[src/rtl/multicycle_control_fsm_pkg.sv]
// multicycle_control_fsm_pkg: state codes, opcodes, ALUOp codes and opcode decode helpers
package multicycle_control_fsm_pkg;
  typedef enum logic [3:0] {
    S_FETCH   = 4'd0,
    S_DECODE  = 4'd1,
    S_MEMADR  = 4'd2,
    S_MEMRD   = 4'd3,
    S_MEMWB   = 4'd4,
    S_MEMWR   = 4'd5,
    S_REXE    = 4'd6,
    S_RWB     = 4'd7,
    S_BRANCH  = 4'd8,
    S_JUMP    = 4'd9,
    S_IEXE    = 4'd10,
    S_IWB     = 4'd11,
    S_ILLEGAL = 4'd12
  } state_t;
  localparam logic [5:0] OP_RTYPE = 6'h00;
  localparam logic [5:0] OP_J     = 6'h02;
  localparam logic [5:0] OP_BEQ   = 6'h04;
  localparam logic [5:0] OP_BNE   = 6'h05;
  localparam logic [5:0] OP_ADDI  = 6'h08;
  localparam logic [5:0] OP_ANDI  = 6'h0C;
  localparam logic [5:0] OP_ORI   = 6'h0D;
  localparam logic [5:0] OP_LUI   = 6'h0F;
  localparam logic [5:0] OP_LW    = 6'h23;
  localparam logic [5:0] OP_SW    = 6'h2B;
  localparam logic [2:0] ALU_ADD   = 3'b000;
  localparam logic [2:0] ALU_SUB   = 3'b001;
  localparam logic [2:0] ALU_OR    = 3'b010;
  localparam logic [2:0] ALU_AND   = 3'b011;
  localparam logic [2:0] ALU_LUI   = 3'b100;
  localparam logic [2:0] ALU_RTYPE = 3'b111;
  function automatic state_t decode_op(input logic [5:0] op);
    case (op)
      OP_RTYPE:                         return S_REXE;
      OP_LW, OP_SW:                     return S_MEMADR;
      OP_BEQ, OP_BNE:                   return S_BRANCH;
      OP_J:                             return S_JUMP;
      OP_ADDI, OP_ANDI, OP_ORI, OP_LUI: return S_IEXE;
      default:                          return S_ILLEGAL;
    endcase
  endfunction
  function automatic logic [2:0] imm_aluop(input logic [5:0] op);
    return op == OP_ANDI ? ALU_AND : op == OP_ORI ? ALU_OR : op == OP_LUI ? ALU_LUI : ALU_ADD;
  endfunction
endpackage

[src/rtl/mem_wait_timer.sv]
// mem_wait_timer: 8-bit wait counter with clear, count enable and terminal-count flag
module mem_wait_timer #(
  parameter int TC = 15
) (
  input  logic clk,
  input  logic reset,
  input  logic i_clear,
  input  logic i_en,
  output logic o_tc
);
  logic [7:0] r_count;
  always_ff @(posedge clk) begin
    if (reset || i_clear) r_count <= 8'd0;
    else if (i_en) r_count <= r_count + 8'd1;
  end
  assign o_tc = r_count == 8'(TC);
endmodule

[src/rtl/multicycle_control_fsm.sv]
// multicycle_control_fsm: multi-cycle MIPS control sequencer with memory-wait timeout and retire/cycle counters
module multicycle_control_fsm
  import multicycle_control_fsm_pkg::*;
#(
  parameter int MEM_TIMEOUT   = 15,
  parameter int COUNTER_WIDTH = 32
) (
  input  logic                     clk,
  input  logic                     reset,
  input  logic [5:0]               OP,
  input  logic                     MemReady,
  output logic                     PCWrite,
  output logic                     PCWriteCondEQ,
  output logic                     PCWriteCondNE,
  output logic                     IorD,
  output logic                     MemRead,
  output logic                     MemWrite,
  output logic                     IRWrite,
  output logic                     MemtoReg,
  output logic                     RegDst,
  output logic                     RegWrite,
  output logic                     ALUSrcA,
  output logic [1:0]               ALUSrcB,
  output logic [2:0]               ALUOp,
  output logic [1:0]               PCSource,
  output logic                     BusError,
  output logic                     IllegalOp,
  output logic [3:0]               State,
  output logic [COUNTER_WIDTH-1:0] RetiredCount,
  output logic [COUNTER_WIDTH-1:0] CycleCount
);
  state_t                   r_state;
  state_t                   w_next;
  logic [COUNTER_WIDTH-1:0] r_retired;
  logic [COUNTER_WIDTH-1:0] r_cycles;
  logic                     w_wait;
  logic                     w_tc;
  logic                     w_retire;
  assign w_wait = r_state == S_FETCH || r_state == S_MEMRD || r_state == S_MEMWR;
  // timer only runs while stalled in a memory state, so any other cycle leaves it at zero for the next entry
  mem_wait_timer #(.TC(MEM_TIMEOUT)) u_timer (
    .clk     (clk),
    .reset   (reset),
    .i_clear (!w_wait || MemReady || w_tc),
    .i_en    (w_wait && !MemReady),
    .o_tc    (w_tc)
  );
  always_comb begin
    PCWrite       = 1'b0;
    PCWriteCondEQ = 1'b0;
    PCWriteCondNE = 1'b0;
    IorD          = 1'b0;
    MemRead       = 1'b0;
    MemWrite      = 1'b0;
    IRWrite       = 1'b0;
    MemtoReg      = 1'b0;
    RegDst        = 1'b0;
    RegWrite      = 1'b0;
    ALUSrcA       = 1'b0;
    ALUSrcB       = 2'b00;
    ALUOp         = ALU_ADD;
    PCSource      = 2'b00;
    BusError      = 1'b0;
    IllegalOp     = 1'b0;
    w_retire      = 1'b0;
    w_next        = r_state;
    if (!reset) begin
      case (r_state)
        S_FETCH: begin
          MemRead  = 1'b1;
          ALUSrcB  = 2'b01;
          IRWrite  = MemReady;
          PCWrite  = MemReady;
          BusError = !MemReady && w_tc;
          w_next   = MemReady ? S_DECODE : S_FETCH;
        end
        S_DECODE: begin
          ALUSrcB = 2'b11;
          w_next  = decode_op(OP);
        end
        S_MEMADR: begin
          ALUSrcA = 1'b1;
          ALUSrcB = 2'b10;
          w_next  = OP == OP_SW ? S_MEMWR : S_MEMRD;
        end
        S_MEMRD: begin
          MemRead  = 1'b1;
          IorD     = 1'b1;
          BusError = !MemReady && w_tc;
          w_next   = MemReady ? S_MEMWB : w_tc ? S_FETCH : S_MEMRD;
        end
        S_MEMWB: begin
          RegWrite = 1'b1;
          MemtoReg = 1'b1;
          w_retire = 1'b1;
          w_next   = S_FETCH;
        end
        S_MEMWR: begin
          MemWrite = 1'b1;
          IorD     = 1'b1;
          BusError = !MemReady && w_tc;
          w_retire = MemReady;
          w_next   = MemReady || w_tc ? S_FETCH : S_MEMWR;
        end
        S_REXE: begin
          ALUSrcA = 1'b1;
          ALUOp   = ALU_RTYPE;
          w_next  = S_RWB;
        end
        S_RWB: begin
          RegWrite = 1'b1;
          RegDst   = 1'b1;
          w_retire = 1'b1;
          w_next   = S_FETCH;
        end
        S_BRANCH: begin
          ALUSrcA       = 1'b1;
          ALUOp         = ALU_SUB;
          PCSource      = 2'b01;
          PCWriteCondEQ = OP == OP_BEQ;
          PCWriteCondNE = OP == OP_BNE;
          w_retire      = 1'b1;
          w_next        = S_FETCH;
        end
        S_JUMP: begin
          PCWrite  = 1'b1;
          PCSource = 2'b10;
          w_retire = 1'b1;
          w_next   = S_FETCH;
        end
        S_IEXE: begin
          ALUSrcA = 1'b1;
          ALUSrcB = 2'b10;
          ALUOp   = imm_aluop(OP);
          w_next  = S_IWB;
        end
        S_IWB: begin
          RegWrite = 1'b1;
          w_retire = 1'b1;
          w_next   = S_FETCH;
        end
        S_ILLEGAL: begin
          IllegalOp = 1'b1;
          w_next    = S_FETCH;
        end
        default: w_next = S_FETCH;
      endcase
    end
  end
  always_ff @(posedge clk) begin
    if (reset) begin
      r_state   <= S_FETCH;
      r_retired <= '0;
      r_cycles  <= '0;
    end else begin
      r_state  <= w_next;
      r_cycles <= r_cycles + COUNTER_WIDTH'(1);
      if (w_retire) r_retired <= r_retired + COUNTER_WIDTH'(1);
    end
  end
  assign State        = r_state;
  assign RetiredCount = r_retired;
  assign CycleCount   = r_cycles;
endmodule

[config.mk]
export PLATFORM = asap7
export DESIGN_NAME = multicycle_control_fsm
export DESIGN_NICKNAME = d
export VERILOG_FILES = /design/src/rtl/multicycle_control_fsm_pkg.sv /design/src/rtl/mem_wait_timer.sv /design/src/rtl/multicycle_control_fsm.sv
export SDC_FILE = /design/constraint.sdc
export NUM_CORES = 1
export LEC_CHECK = 0
export BUFFER_PORTS_ARGS = -buffer_cell BUFx4_ASAP7_75t_R
export CAP_MARGIN = 15
export CORE_MARGIN = 2
export CORE_UTILIZATION = 51
export CORNER = WC
export DETAILED_ROUTE_END_ITERATION = 10
export HOLD_SLACK_MARGIN = 6.0
export PLACE_DENSITY = 0.76
export SLEW_MARGIN = 20
export SYNTH_ARGS = -nofsm -noshare
export SYNTH_HDL_FRONTEND = slang
export SYNTH_SLANG_ARGS = --single-unit
[constraint.sdc]
# times in ps, capacitances in fF
create_clock -name clk -period 590 [get_ports clk]
set_clock_uncertainty 20 [all_clocks]
set_input_delay 118 -clock clk [delete_from_list [all_inputs] [get_ports clk]]
set_output_delay 118 -clock clk [all_outputs]
set_load 1 [all_outputs]
==> results of run 1 <==
sequential cells by signal, summed over array words and instances, names as in the netlist:
name,cells
u_timer.r_count,8
RetiredCount,32
State,4
CycleCount,32
metal layers:
| metal | vias up | routed length (um) | global-route usage (%) |
|---|---|---|---|
| M7 | - | 0 | 0 |
| M6 | 0 | 0 | 0 |
| M5 | 0 | 50 | 2.144 |
| M4 | 76 | 153 | 3.121 |
| M3 | 335 | 694 | 14.94 |
| M2 | 2623 | 527 | 15.82 |
| M1 | 2016 | - | - |
kinds of logic after synthesis:
group	synth area share, %
AO/OA/AOI/OAI	14.50
XOR/XNOR	5.800
buffers and inverters	9.066
flip-flops	34.71
AND/OR/NAND/NOR	35.92
report_power, final:
group          switching, W   total, W  internal (W)
Combinational     0.0000209  0.0000423     0.0000204
Sequential       0.00000183   0.000124      0.000122
Clock             0.0000453  0.0000770     0.0000317
timing repair:
item	CTS	global route
setup endpoints to repair	10	8
cloned	0	1
resized for setup	3	10
setup buffers	3	11
pin swaps	0	3
path summary, 6_finish.rpt:
check	startpoint	to	slack [ps]	cells past startpoint
max	State[1]$_SDFF_PP0_	ALUSrcB[1]	8	6
min	reset	CycleCount[29]$_SDFF_PP0_	47	2
max reg2reg	CycleCount[4]$_SDFF_PP0_	CycleCount[23]$_SDFF_PP0_	50	6
min reg2reg	u_timer.r_count[2]$_SDFFE_PP0P_	u_timer.r_count[2]$_SDFFE_PP0P_	64	1
final cells by class:
| cell class | count | share of cell area, % |
|---|---|---|
| multi-input cells | 345 | 46.18 |
| flip-flops and latches | 76 | 28.48 |
| repair buffers | 124 | 15.56 |
| inverters | 77 | 4.363 |
| well taps | 80 | 2.996 |
| clock buffers | 10 | 1.442 |
| clock inverters | 6 | 0.9738 |
synth_stat cells:
cell       n
AOI21x1   13
AND2x2    38
NOR2x1    14
AOI221x1   1
NAND2x1   16
XOR2x2     4
AND4x1     8
BUFx6f     1
OA21x2     8
XNOR2x1    1
OR5x1     17
BUFx2     24
AND5x1     1
OR3x1     49
XNOR2x2   18
OA33x2     1
OR2x2     20
AND3x2     1
AOI211x1   4
AO21x1    13
OA31x2     3
BUFx3      6
NAND3x1    1
NOR3x1     7
DFFHQNx1  76
AND3x1    48
OR4x1     24
OAI21x1   25
AO32x1     4
INVx1     77
OA211x2    6
critical path, cell delays in order, from the launching register on:
cell      delay (ps)
DFFHQNx1         102
BUFx6f            42
INVx1             43
AND2x2            59
AO21x1            30
AND3x1            37
BUFx4             37
per-stage QoR:
step                      hold slack, ps  worst slack [ps]  setup TNS [ps]  std cells  cell area [um^2]
after floorplan                    60.13             107.5               0        529             63.85
after global placement             63.17             66.50               0        687             74.59
after detailed placement           64.36             55.19               0        687             74.59
after CTS                          42.36            -11.50          -16.60        706             76.75
after global routing               38.32            -9.737          -15.53        718             77.86
final                              47.09             8.431               0        718             77.86
==> flow_summary_export.csv, run 1 <==
group,metric,value,unit
route,dr.pass1.iters,4,
hold_path,hp-class,"input pin to flip-flop",
grt,grt_pass1_vias,4639,
grt,overflow,0,
critical_path,arrival,444,ps
clocking,clock_tree.root_cell,"BUFx4",
clocking,cts_max_path_buffers,2,
critical_path,path_class,"flip-flop to output port",
die,die_width,15.19,um
die,dieHeight,15.19,um
die,io_pins,97,
yosys,ys_seq_area_share,34.71,%
critical_path,worstPathRequired,452,ps
clocking,numCtsBuffers,9,
clocking,clkLatencyLatePin,94,ps
yosys,yosysTopAreaCell,"DFFHQNx1",
grt,grt_max_degree,50,
power_and_ir_drop,p_leak,1225,nW
cells_and_area,final_cell_mix,"BUFx4 (104), DFFHQNx1 (75), INVx1 (75)",
yosys,synth_warnings,1,
cells_and_area,final_common_cell,"BUFx4",
yosys,syn_inst,529,
cells_and_area,drive_above_1_share,37.93,%
grt,gr-usage-all-layers,7.413,%
yosys,syn_nets,538,
power_and_ir_drop,p_total,0.0002434,W
cells_and_area,final_net_count,642,
cells_and_area,num-fill-cells,648,
yosys,yosysTopAreaCellShare,34.71,%
timing,tightest_slew,168.8,ps
clocking,ctsHoldBuffers,0,
yosys,synthTopCellsByArea,"DFFHQNx1 (35%), OR3x1 (6.7%), AND3x1 (6.6%)",
timing,min_period,581.6,ps
route,drcViolationCount,0,
timing,fin_crit_sh,98.57,%
clocking,path_clk_slew,38,ps
critical_path,crit_path_max_fanout,7,
critical_path,startpoint_type,"flip-flop",
placed_design,hpwl,1101,um
route,drtIter0Drc,107,
cells_and_area,syn2layout_area_growth,21.95,%
timing,rsz0062_at_grt,"true",
die,core_area,120.1,um^2
clocking,cts.sinks,76,
timing,finalHoldViolCount,0,
timing,max_slew_margin,47.26,%
placed_design,port_buffers,96,
timing,final_max_slew_viol_count,0,
die,fp-row-count,40,
die,die-area,230.7,um^2
run_status,status,"completed",
die,initial_core_util,53.14,%
clocking,htree_levels,3,
route,vias_per_cell,7.033,
clocking,cts_tree,"done",
timing,fmax,1719,MHz
cells_and_area,num_antenna_cells,0,
yosys,synth_area,63.85,um^2
power_and_ir_drop,power_density,3127,nW/um^2
placed_design,place_congestion,0.5540,
route,totalWireLength,1425,um
yosys,yosysUniqueCellTypes,31,
power_and_ir_drop,peakVddDrop,0.001939,V
cells_and_area,seqCellArea,22.18,um^2
route,drt.antenna.violating_nets,0,
yosys,syn-mean-instance-area,0.1207,um^2
grt,grt_pass1_wl,2252,um
flow_run,cap_violations,0,
cells_and_area,multi_input_area,35.95,um^2
route,num_vias,5050,
timing,setup_viol,0,
yosys,synth_seq_cells,76,
route,wl_per_cell,1.985,um
cells_and_area,postLayoutCoreUtil,64.81,%
critical_path,crit_path_end_kind,"output port",
Power figures use the tool's default switching activity.
==> run 2, diff against run 1 <==
--- a/config.mk
+++ b/config.mk
@@ -10,9 +10,10 @@
 export CORE_MARGIN = 2
 export CORE_UTILIZATION = 51
 export CORNER = WC
+export CTS_BUF_LIST = BUFx4_ASAP7_75t_R
 export DETAILED_ROUTE_END_ITERATION = 10
 export HOLD_SLACK_MARGIN = 6.0
-export PLACE_DENSITY = 0.76
+export PLACE_DENSITY = 0.78
 export SLEW_MARGIN = 20
 export SYNTH_ARGS = -nofsm -noshare
 export SYNTH_HDL_FRONTEND = slang
==> constraint.sdc (replaced) <==
# times in ps, capacitances in fF
create_clock -name clk -period 525 [get_ports clk]
set_clock_uncertainty 20 [all_clocks]
set_input_delay 105 -clock clk [delete_from_list [all_inputs] [get_ports clk]]
set_output_delay 105 -clock clk [all_outputs]
set_load 1 [all_outputs]
==> run 2 against run 1 <==
The run now ends with setup timing unresolved. Highest routed layer unchanged. Combinational power increased by 33%. Critical path type unchanged. Critical path depth unchanged. Die area unchanged. Setup slack got worse by 39 ps. Cell count increased by 3.9%. Global-route usage increased by 0.26 points. First-iteration DRC count increased by 14%. Register-to-register slack got worse by 28 ps. Sequential cell count unchanged. Utilization increased by 2.6 points. Largest power group unchanged.
==> flow_summary_export.csv, run 2 (same netlist as run 1, synthesis figures left out) <==
group,metric,value,unit
run_status,status,"finished, violations left",
run_status,violations,"setup timing",
grt,overflow,0,
clocking,cts_max_path_buffers,2,
clocking,clock_tree.root_cell,"BUFx4",
critical_path,slowest_delay,111,ps
cells_and_area,final_cell_mix,"BUFx4 (89), DFFHQNx1 (75), INVx1 (72)",
placed_design,hpwl,1136,um
route,dr.pass1.iters,4,
route,drcViolationCount,0,
hold_path,hold_depth,3,
grt,grt_pass1_vias,4902,
critical_path,arrival,430,ps
timing,final_max_slew_viol_count,0,
cells_and_area,drive_above_1_share,41.29,%
grt,gr-usage-all-layers,7.672,%
placed_design,placed_cell_area,75.95,um^2
route,num_vias,5216,
timing,setup_ws,-30.13,ps
grt,grt_pass1_wl,2351,um
timing,min_period,555.1,ps
cells_and_area,final_net_count,670,
die,initial_core_util,53.14,%
die,fp-row-count,40,
hold_path,hp-class,"input pin to flip-flop",
die,io_pins,97,
die,die_width,15.19,um
power_and_ir_drop,p_leak,1317,nW
cells_and_area,num_antenna_cells,0,
cells_and_area,final_common_cell,"BUFx4",
clocking,clkLatencyLatePin,94,ps
hold_path,holdCritStartpoint,"reset",
route,m2_length,512,um
die,die-area,230.7,um^2
power_and_ir_drop,peakVddDrop,0.001953,V
route,drt.antenna.violating_nets,0,
timing,fmax,1801,MHz
critical_path,path_class,"flip-flop to output port",
power_and_ir_drop,power_density,3415,nW/um^2
die,dieHeight,15.19,um
route,vias_per_cell,6.992,
timing,max_slew_margin,47.89,%
critical_path,crit_path_end_kind,"output port",
die,core_area,120.1,um^2
critical_path,cp_cell_sequence,"BUFx6f -> XOR2x2 -> AO21x1 -> AND2x2 -> AND3x1 -> BUFx4f",
timing,finalHoldViolCount,0,
hold_path,min_to,"State[1]$_SDFF_PP0_",
route,wl_m4,173,um
clocking,path_clk_slew,37,ps
route,wl_m3,744,um
critical_path,critPathBufInv,2,
critical_path,crit_cells,6,
cells_and_area,instances_no_fill,746,
critical_path,crit_path_max_fanout,3,
critical_path,timing.rr.end,"RetiredCount[24]$_SDFFE_PP0P_",
critical_path,rr_worst_depth,6,
timing,fin_crit_sh,105.7,%
route,totalWireLength,1478,um
placed_design,place_inst,705,
placed_design,port_buffers,96,
clocking,htree_levels,3,
critical_path,path_delay_family,"flip-flops",
route,drtIter0Drc,122,
critical_path,startpoint_type,"flip-flop",
placed_design,place_congestion,0.5485,
clocking,numCtsBuffers,9,
clocking,cts.sinks,76,
critical_path,reg2reg_from,"State[3]$_SDFF_PP0_",
critical_path,crit_path_top_delay_cell,"DFFHQNx2",
route,top_layer_used,"M5",
grt,grt_max_degree,43,
flow_run,cap_violations,0,
timing,tightest_slew,166.7,ps
route,wl_per_cell,1.981,um
critical_path,reg2reg_slack,22,ps
cells_and_area,design_area,81.04,um^2
timing,rsz0062_at_grt,"true",
power_and_ir_drop,p_total,0.0002768,W
timing,setup_viol,12,
cells_and_area,syn2layout_area_growth,26.92,%
critical_path,worstPathRequired,400,ps
clocking,cts_tree,"done",
==> run 2: changes by cell type in the layout (fill, tap and decap cells not counted), moves of 5 or more <==
| cell | before | now |
|---|---|---|
| AND2x2 | 37 | 32 |
| AND2x4 | 1 | 6 |
| BUFx2 | 22 | 40 |
| BUFx4 | 104 | 89 |
| BUFx4f | 1 | 12 |
| BUFx6f | 3 | 14 |
==> run 2: power by group <==
part	internal [W]	switching, W
clock network	0.0000300	0.0000511
logic	0.0000293	0.0000260
registers	0.000137	0.00000205
==> run 2: stage by stage <==
step                setup slack, ps  setup TNS (ps)  hold slack (ps)  utilization (%)
floorplan                     42.51               0            60.13                -
global placement              33.59               0            62.13            63.22
detailed placement            29.08               0            65.50            63.22
CTS                          -24.42          -136.6            59.49            66.92
global route                 -43.89          -302.7            57.21            67.45
finish                       -30.13          -151.6            61.77            67.45
==> run 2: worst max-delay path by stage <==
stage,from,end
detailed placement,RetiredCount[8]$_SDFFE_PP0P_,RetiredCount[25]$_SDFFE_PP0P_
global placement,RetiredCount[8]$_SDFFE_PP0P_,RetiredCount[25]$_SDFFE_PP0P_
global route,State[1]$_SDFF_PP0_,BusError
finish,State[1]$_SDFF_PP0_,BusError
CTS,State[1]$_SDFF_PP0_,BusError
floorplan,RetiredCount[4]$_SDFFE_PP0P_,RetiredCount[28]$_SDFFE_PP0P_
==> run 2: final cells by class <==
type                       instances  area (um^2)
fill                             641        39.10
multi-input combinational        345        36.28
sequential                        76        22.18
timing repair buffer             152        15.25
inverter                          77        3.455
tap                               80        2.333
clock buffer                       9       0.9185
clock inverter                     7       0.6269
==> run 2: repair_timing <==
item,in CTS,in global routing
setup buffers,21,6
gates resized for setup,44,14
cloned,0,0
endpoints found under the setup margin,15,17
hold buffers,0,0
pin swaps,12,5
==> run 2: layer usage <==
layer | up-vias | track usage (%)
M3 | 331 | 16.12
M7 | - | 0
M5 | 0 | 1.967
M2 | 2745 | 15.54
M1 | 2073 | -
M6 | 0 | 0
M4 | 67 | 3.549
==> run 2: worst reg2reg max path, stage delays in order (launching register included) <==
cell      delay, ps
DFFHQNx1        110
BUFx3            45
AND2x2           45
AO21x1           54
OR4x1           119
OR3x1            69
AOI21x1          20
==> run 3, diff against run 2 <==
--- a/config.mk
+++ b/config.mk
@@ -5,6 +5,7 @@
 export SDC_FILE = /design/constraint.sdc
 export NUM_CORES = 1
 export LEC_CHECK = 0
+export ABC_AREA = 1
 export BUFFER_PORTS_ARGS = -buffer_cell BUFx4_ASAP7_75t_R
 export CAP_MARGIN = 15
 export CORE_MARGIN = 2
@@ -13,7 +14,7 @@
 export CTS_BUF_LIST = BUFx4_ASAP7_75t_R
 export DETAILED_ROUTE_END_ITERATION = 10
 export HOLD_SLACK_MARGIN = 6.0
-export PLACE_DENSITY = 0.78
+export PLACE_DENSITY = 0.77
 export SLEW_MARGIN = 20
 export SYNTH_ARGS = -nofsm -noshare
 export SYNTH_HDL_FRONTEND = slang
==> run 3 against run 2 <==
The flow still finishes with violations (setup timing). First-iteration DRC count is 57% higher. Sequential cell count did not move. Maximum frequency increased by 0.71%. Largest cell class unchanged. Sequential share of layout area shrank 2.8 points. Die area up 11%. Via count grew 8.7%. Clock power rose by 2%. Highest routed layer unchanged. Final area up 11%. Global-route usage is essentially flat.
==> flow_summary_export.csv, run 3 <==
group,metric,value,unit
cells_and_area,num_antenna_cells,0,
hold_path,hp-class,"input pin to flip-flop",
critical_path,startpoint_type,"flip-flop",
power_and_ir_drop,p_leak,1400,nW
die,core_area,138.6,um^2
route,wl_per_cell,1.887,um
run_status,status,"finished, violations left",
yosys,yosysTopAreaCell,"DFFHQNx1",
critical_path,arrival,426,ps
clocking,path_clk_slew,35,ps
timing,fmax,1814,MHz
yosys,syn_nets,650,
timing,max_slew_margin,41.24,%
clocking,numCtsBuffers,9,
clocking,ctsHoldBuffers,0,
die,fp-row-count,43,
clocking,cts_tree,"done",
placed_design,port_buffers,96,
die,io_pins,97,
cells_and_area,final_cell_mix,"INVx1 (97), BUFx4 (97), DFFHQNx1 (75)",
placed_design,hpwl,1224,um
yosys,ys_seq_area_share,30.02,%
yosys,syn_inst,641,
yosys,yosysTopAreaCellShare,30.02,%
power_and_ir_drop,peakVddDrop,0.001508,V
critical_path,cp_cell_sequence,"AND2x2 -> BUFx2 -> AND2x2 -> OA21x2 -> BUFx4",
timing,rsz0062_at_grt,"true",
route,drt.antenna.violating_nets,0,
grt,grt_pass1_wl,2618,um
power_and_ir_drop,power_density,2954,nW/um^2
placed_design,place_congestion,0.5703,
route,dr.pass1.iters,3,
clocking,clock_tree.root_cell,"BUFx4",
cells_and_area,drive_above_1_share,35.35,%
yosys,yosysUniqueCellTypes,37,
clocking,clkLatencyLatePin,94,ps
cells_and_area,design_area,90.15,um^2
placed_design,placed_cell_area,84.72,um^2
yosys,synthArstFlopShare,0,%
route,drtIter0Drc,192,
timing,setup_viol,14,
timing,min_period,551.2,ps
route,num_vias,5671,
clocking,cts_max_path_buffers,2,
route,vias_per_cell,6.587,
critical_path,slowest_delay,113,ps
flow_run,cap_violations,0,
timing,finalHoldViolCount,0,
critical_path,crit_path_max_fanout,5,
yosys,synth_area,73.82,um^2
timing,hold_ws,55.33,ps
yosys,synth_flop_cell,"DFFHQNx1",
critical_path,path_class,"flip-flop to output port",
run_status,violations,"setup timing",
yosys,yosysMostFrequentCell,"INVx1",
grt,overflow,0,
critical_path,crit_path_end_kind,"output port",
clocking,htree_levels,3,
critical_path,crit_top_cell,"AND2x2",
yosys,synth_seq_cells,76,
grt,grt_pass1_vias,5421,
route,drcViolationCount,0,
cells_and_area,final_net_count,779,
timing,fin_crit_sh,105.0,%
cells_and_area,syn2layout_area_growth,22.12,%
yosys,synthTopCellsByArea,"DFFHQNx1 (30%), NOR2x1 (9.0%), AND3x1 (7.3%)",
grt,grt_max_degree,31,
die,die-area,257.0,um^2
die,die_width,16.03,um
critical_path,crit_path_top_delay_cell,"DFFHQNx1",
clocking,cts.sinks,76,
critical_path,worstPathRequired,400,ps
yosys,yosys-top-cells-count,"INVx1 (100), DFFHQNx1 (76), NOR2x1 (76)",
yosys,syn-mean-instance-area,0.1152,um^2
yosys,synth_warnings,1,
timing,setup_ws,-26.21,ps
die,dieHeight,16.03,um
timing,final_max_slew_viol_count,0,
grt,gr-usage-all-layers,7.632,%
timing,tightest_slew,188.0,ps
die,initial_core_util,53.28,%
route,totalWireLength,1625,um
-- run 3: cell count changes in the layout (fill, tap and decap cells not counted), sizes merged, moves of 10 or more --
cell	delta
NOR2	+76
NAND2	+49
OR3	-45
INV	+36
AOI21	+31
OR4	-23
XNOR2	-19
OR2	-18
OR5	-17
AO21	+15
AND3	+14
BUF	-12
NAND3	+11
OA21	+10
-- run 3: report_power, final --
| part | leakage [nW] | internal, W | total, W | switching [W] |
|---|---|---|---|---|
| sequential | 192 | 0.000136 | 0.000139 | 0.00000202 |
| combinational | 1180 | 0.0000201 | 0.0000452 | 0.0000239 |
| clock | 24.4 | 0.0000347 | 0.0000825 | 0.0000478 |
| total | 1400 | 0.000191 | 0.000266 | 0.0000737 |
-- run 3: cell type report --
class,count,area [um^2]
Fill cell,764,48.41
Multi-Input combinational cell,430,44.69
Sequential cell,76,22.18
Timing Repair Buffer,137,13.73
Inverter,116,5.511
Tap cell,86,2.508
Clock buffer,12,1.225
Clock inverter,4,0.3062
-- run 3: repair_timing --
action | in CTS | in global routing
pin swaps | 14 | 10
gates resized for setup | 30 | 16
endpoints found under the setup margin | 12 | 18
setup buffers | 27 | 6
-- run 3: metrics by stage --
step / util [%] / power [W] / setup TNS (ps) / setup WS [ps] / cells
after floorplan: - / 0.0001727 / 0 / 51.93 / 641
after global placement: 61.15 / 0.0001801 / 0 / 28.83 / 812
after detailed placement: 61.15 / 0.0001805 / 0 / 21.62 / 812
after CTS: 64.34 / 0.0002652 / -132.9 / -16.69 / 855
after global routing: 65.06 / 0.0002739 / -401.2 / -40.33 / 861
final: 65.06 / 0.0002663 / -212.5 / -26.21 / 861
-- run 3: worst max-delay path: cells and delay by family (launching register included) --
kind            cells  cell delay, ps
compound gates      1              41
buf+inv             2              78
flops               1             113
simple gates        2             101
-- run 3: path summary, 6_finish.rpt --
check,start,end,slack [ps],cells past startpoint
setup reg to reg,State[2]$_SDFF_PP0_,RetiredCount[13]$_SDFFE_PP0P_,10,11
hold / removal,OP[3],State[1]$_SDFF_PP0_,55,4
hold reg to reg,CycleCount[30]$_SDFF_PP0_,CycleCount[30]$_SDFF_PP0_,60,1
setup / recovery,State[2]$_SDFF_PP0_,ALUSrcB[1],-26,5
-- run 3: cell families (layout without fill, tap and decap cells) --
kind of cell / count (synthesis) / after routing / share of synthesized area [%]
XOR/XNOR: 9 / 9 / 1.955
AND/OR/NAND/NOR: 297 / 297 / 39.44
flip-flops: 76 / 76 / 30.02
AO/OA/AOI/OAI: 124 / 124 / 18.33
buffers and inverters: 135 / 269 / 10.25
-- run 3: routing by layer --
layer  global-route usage [%]  up-vias  routed length, um
M3                      14.75      297                773
M2                      16.46     3027                626
M6                          0        0                  0
M4                      3.817       51                183
M7                          0        -                  0
M5                      2.163        0                 41
M1                          -     2296                  -
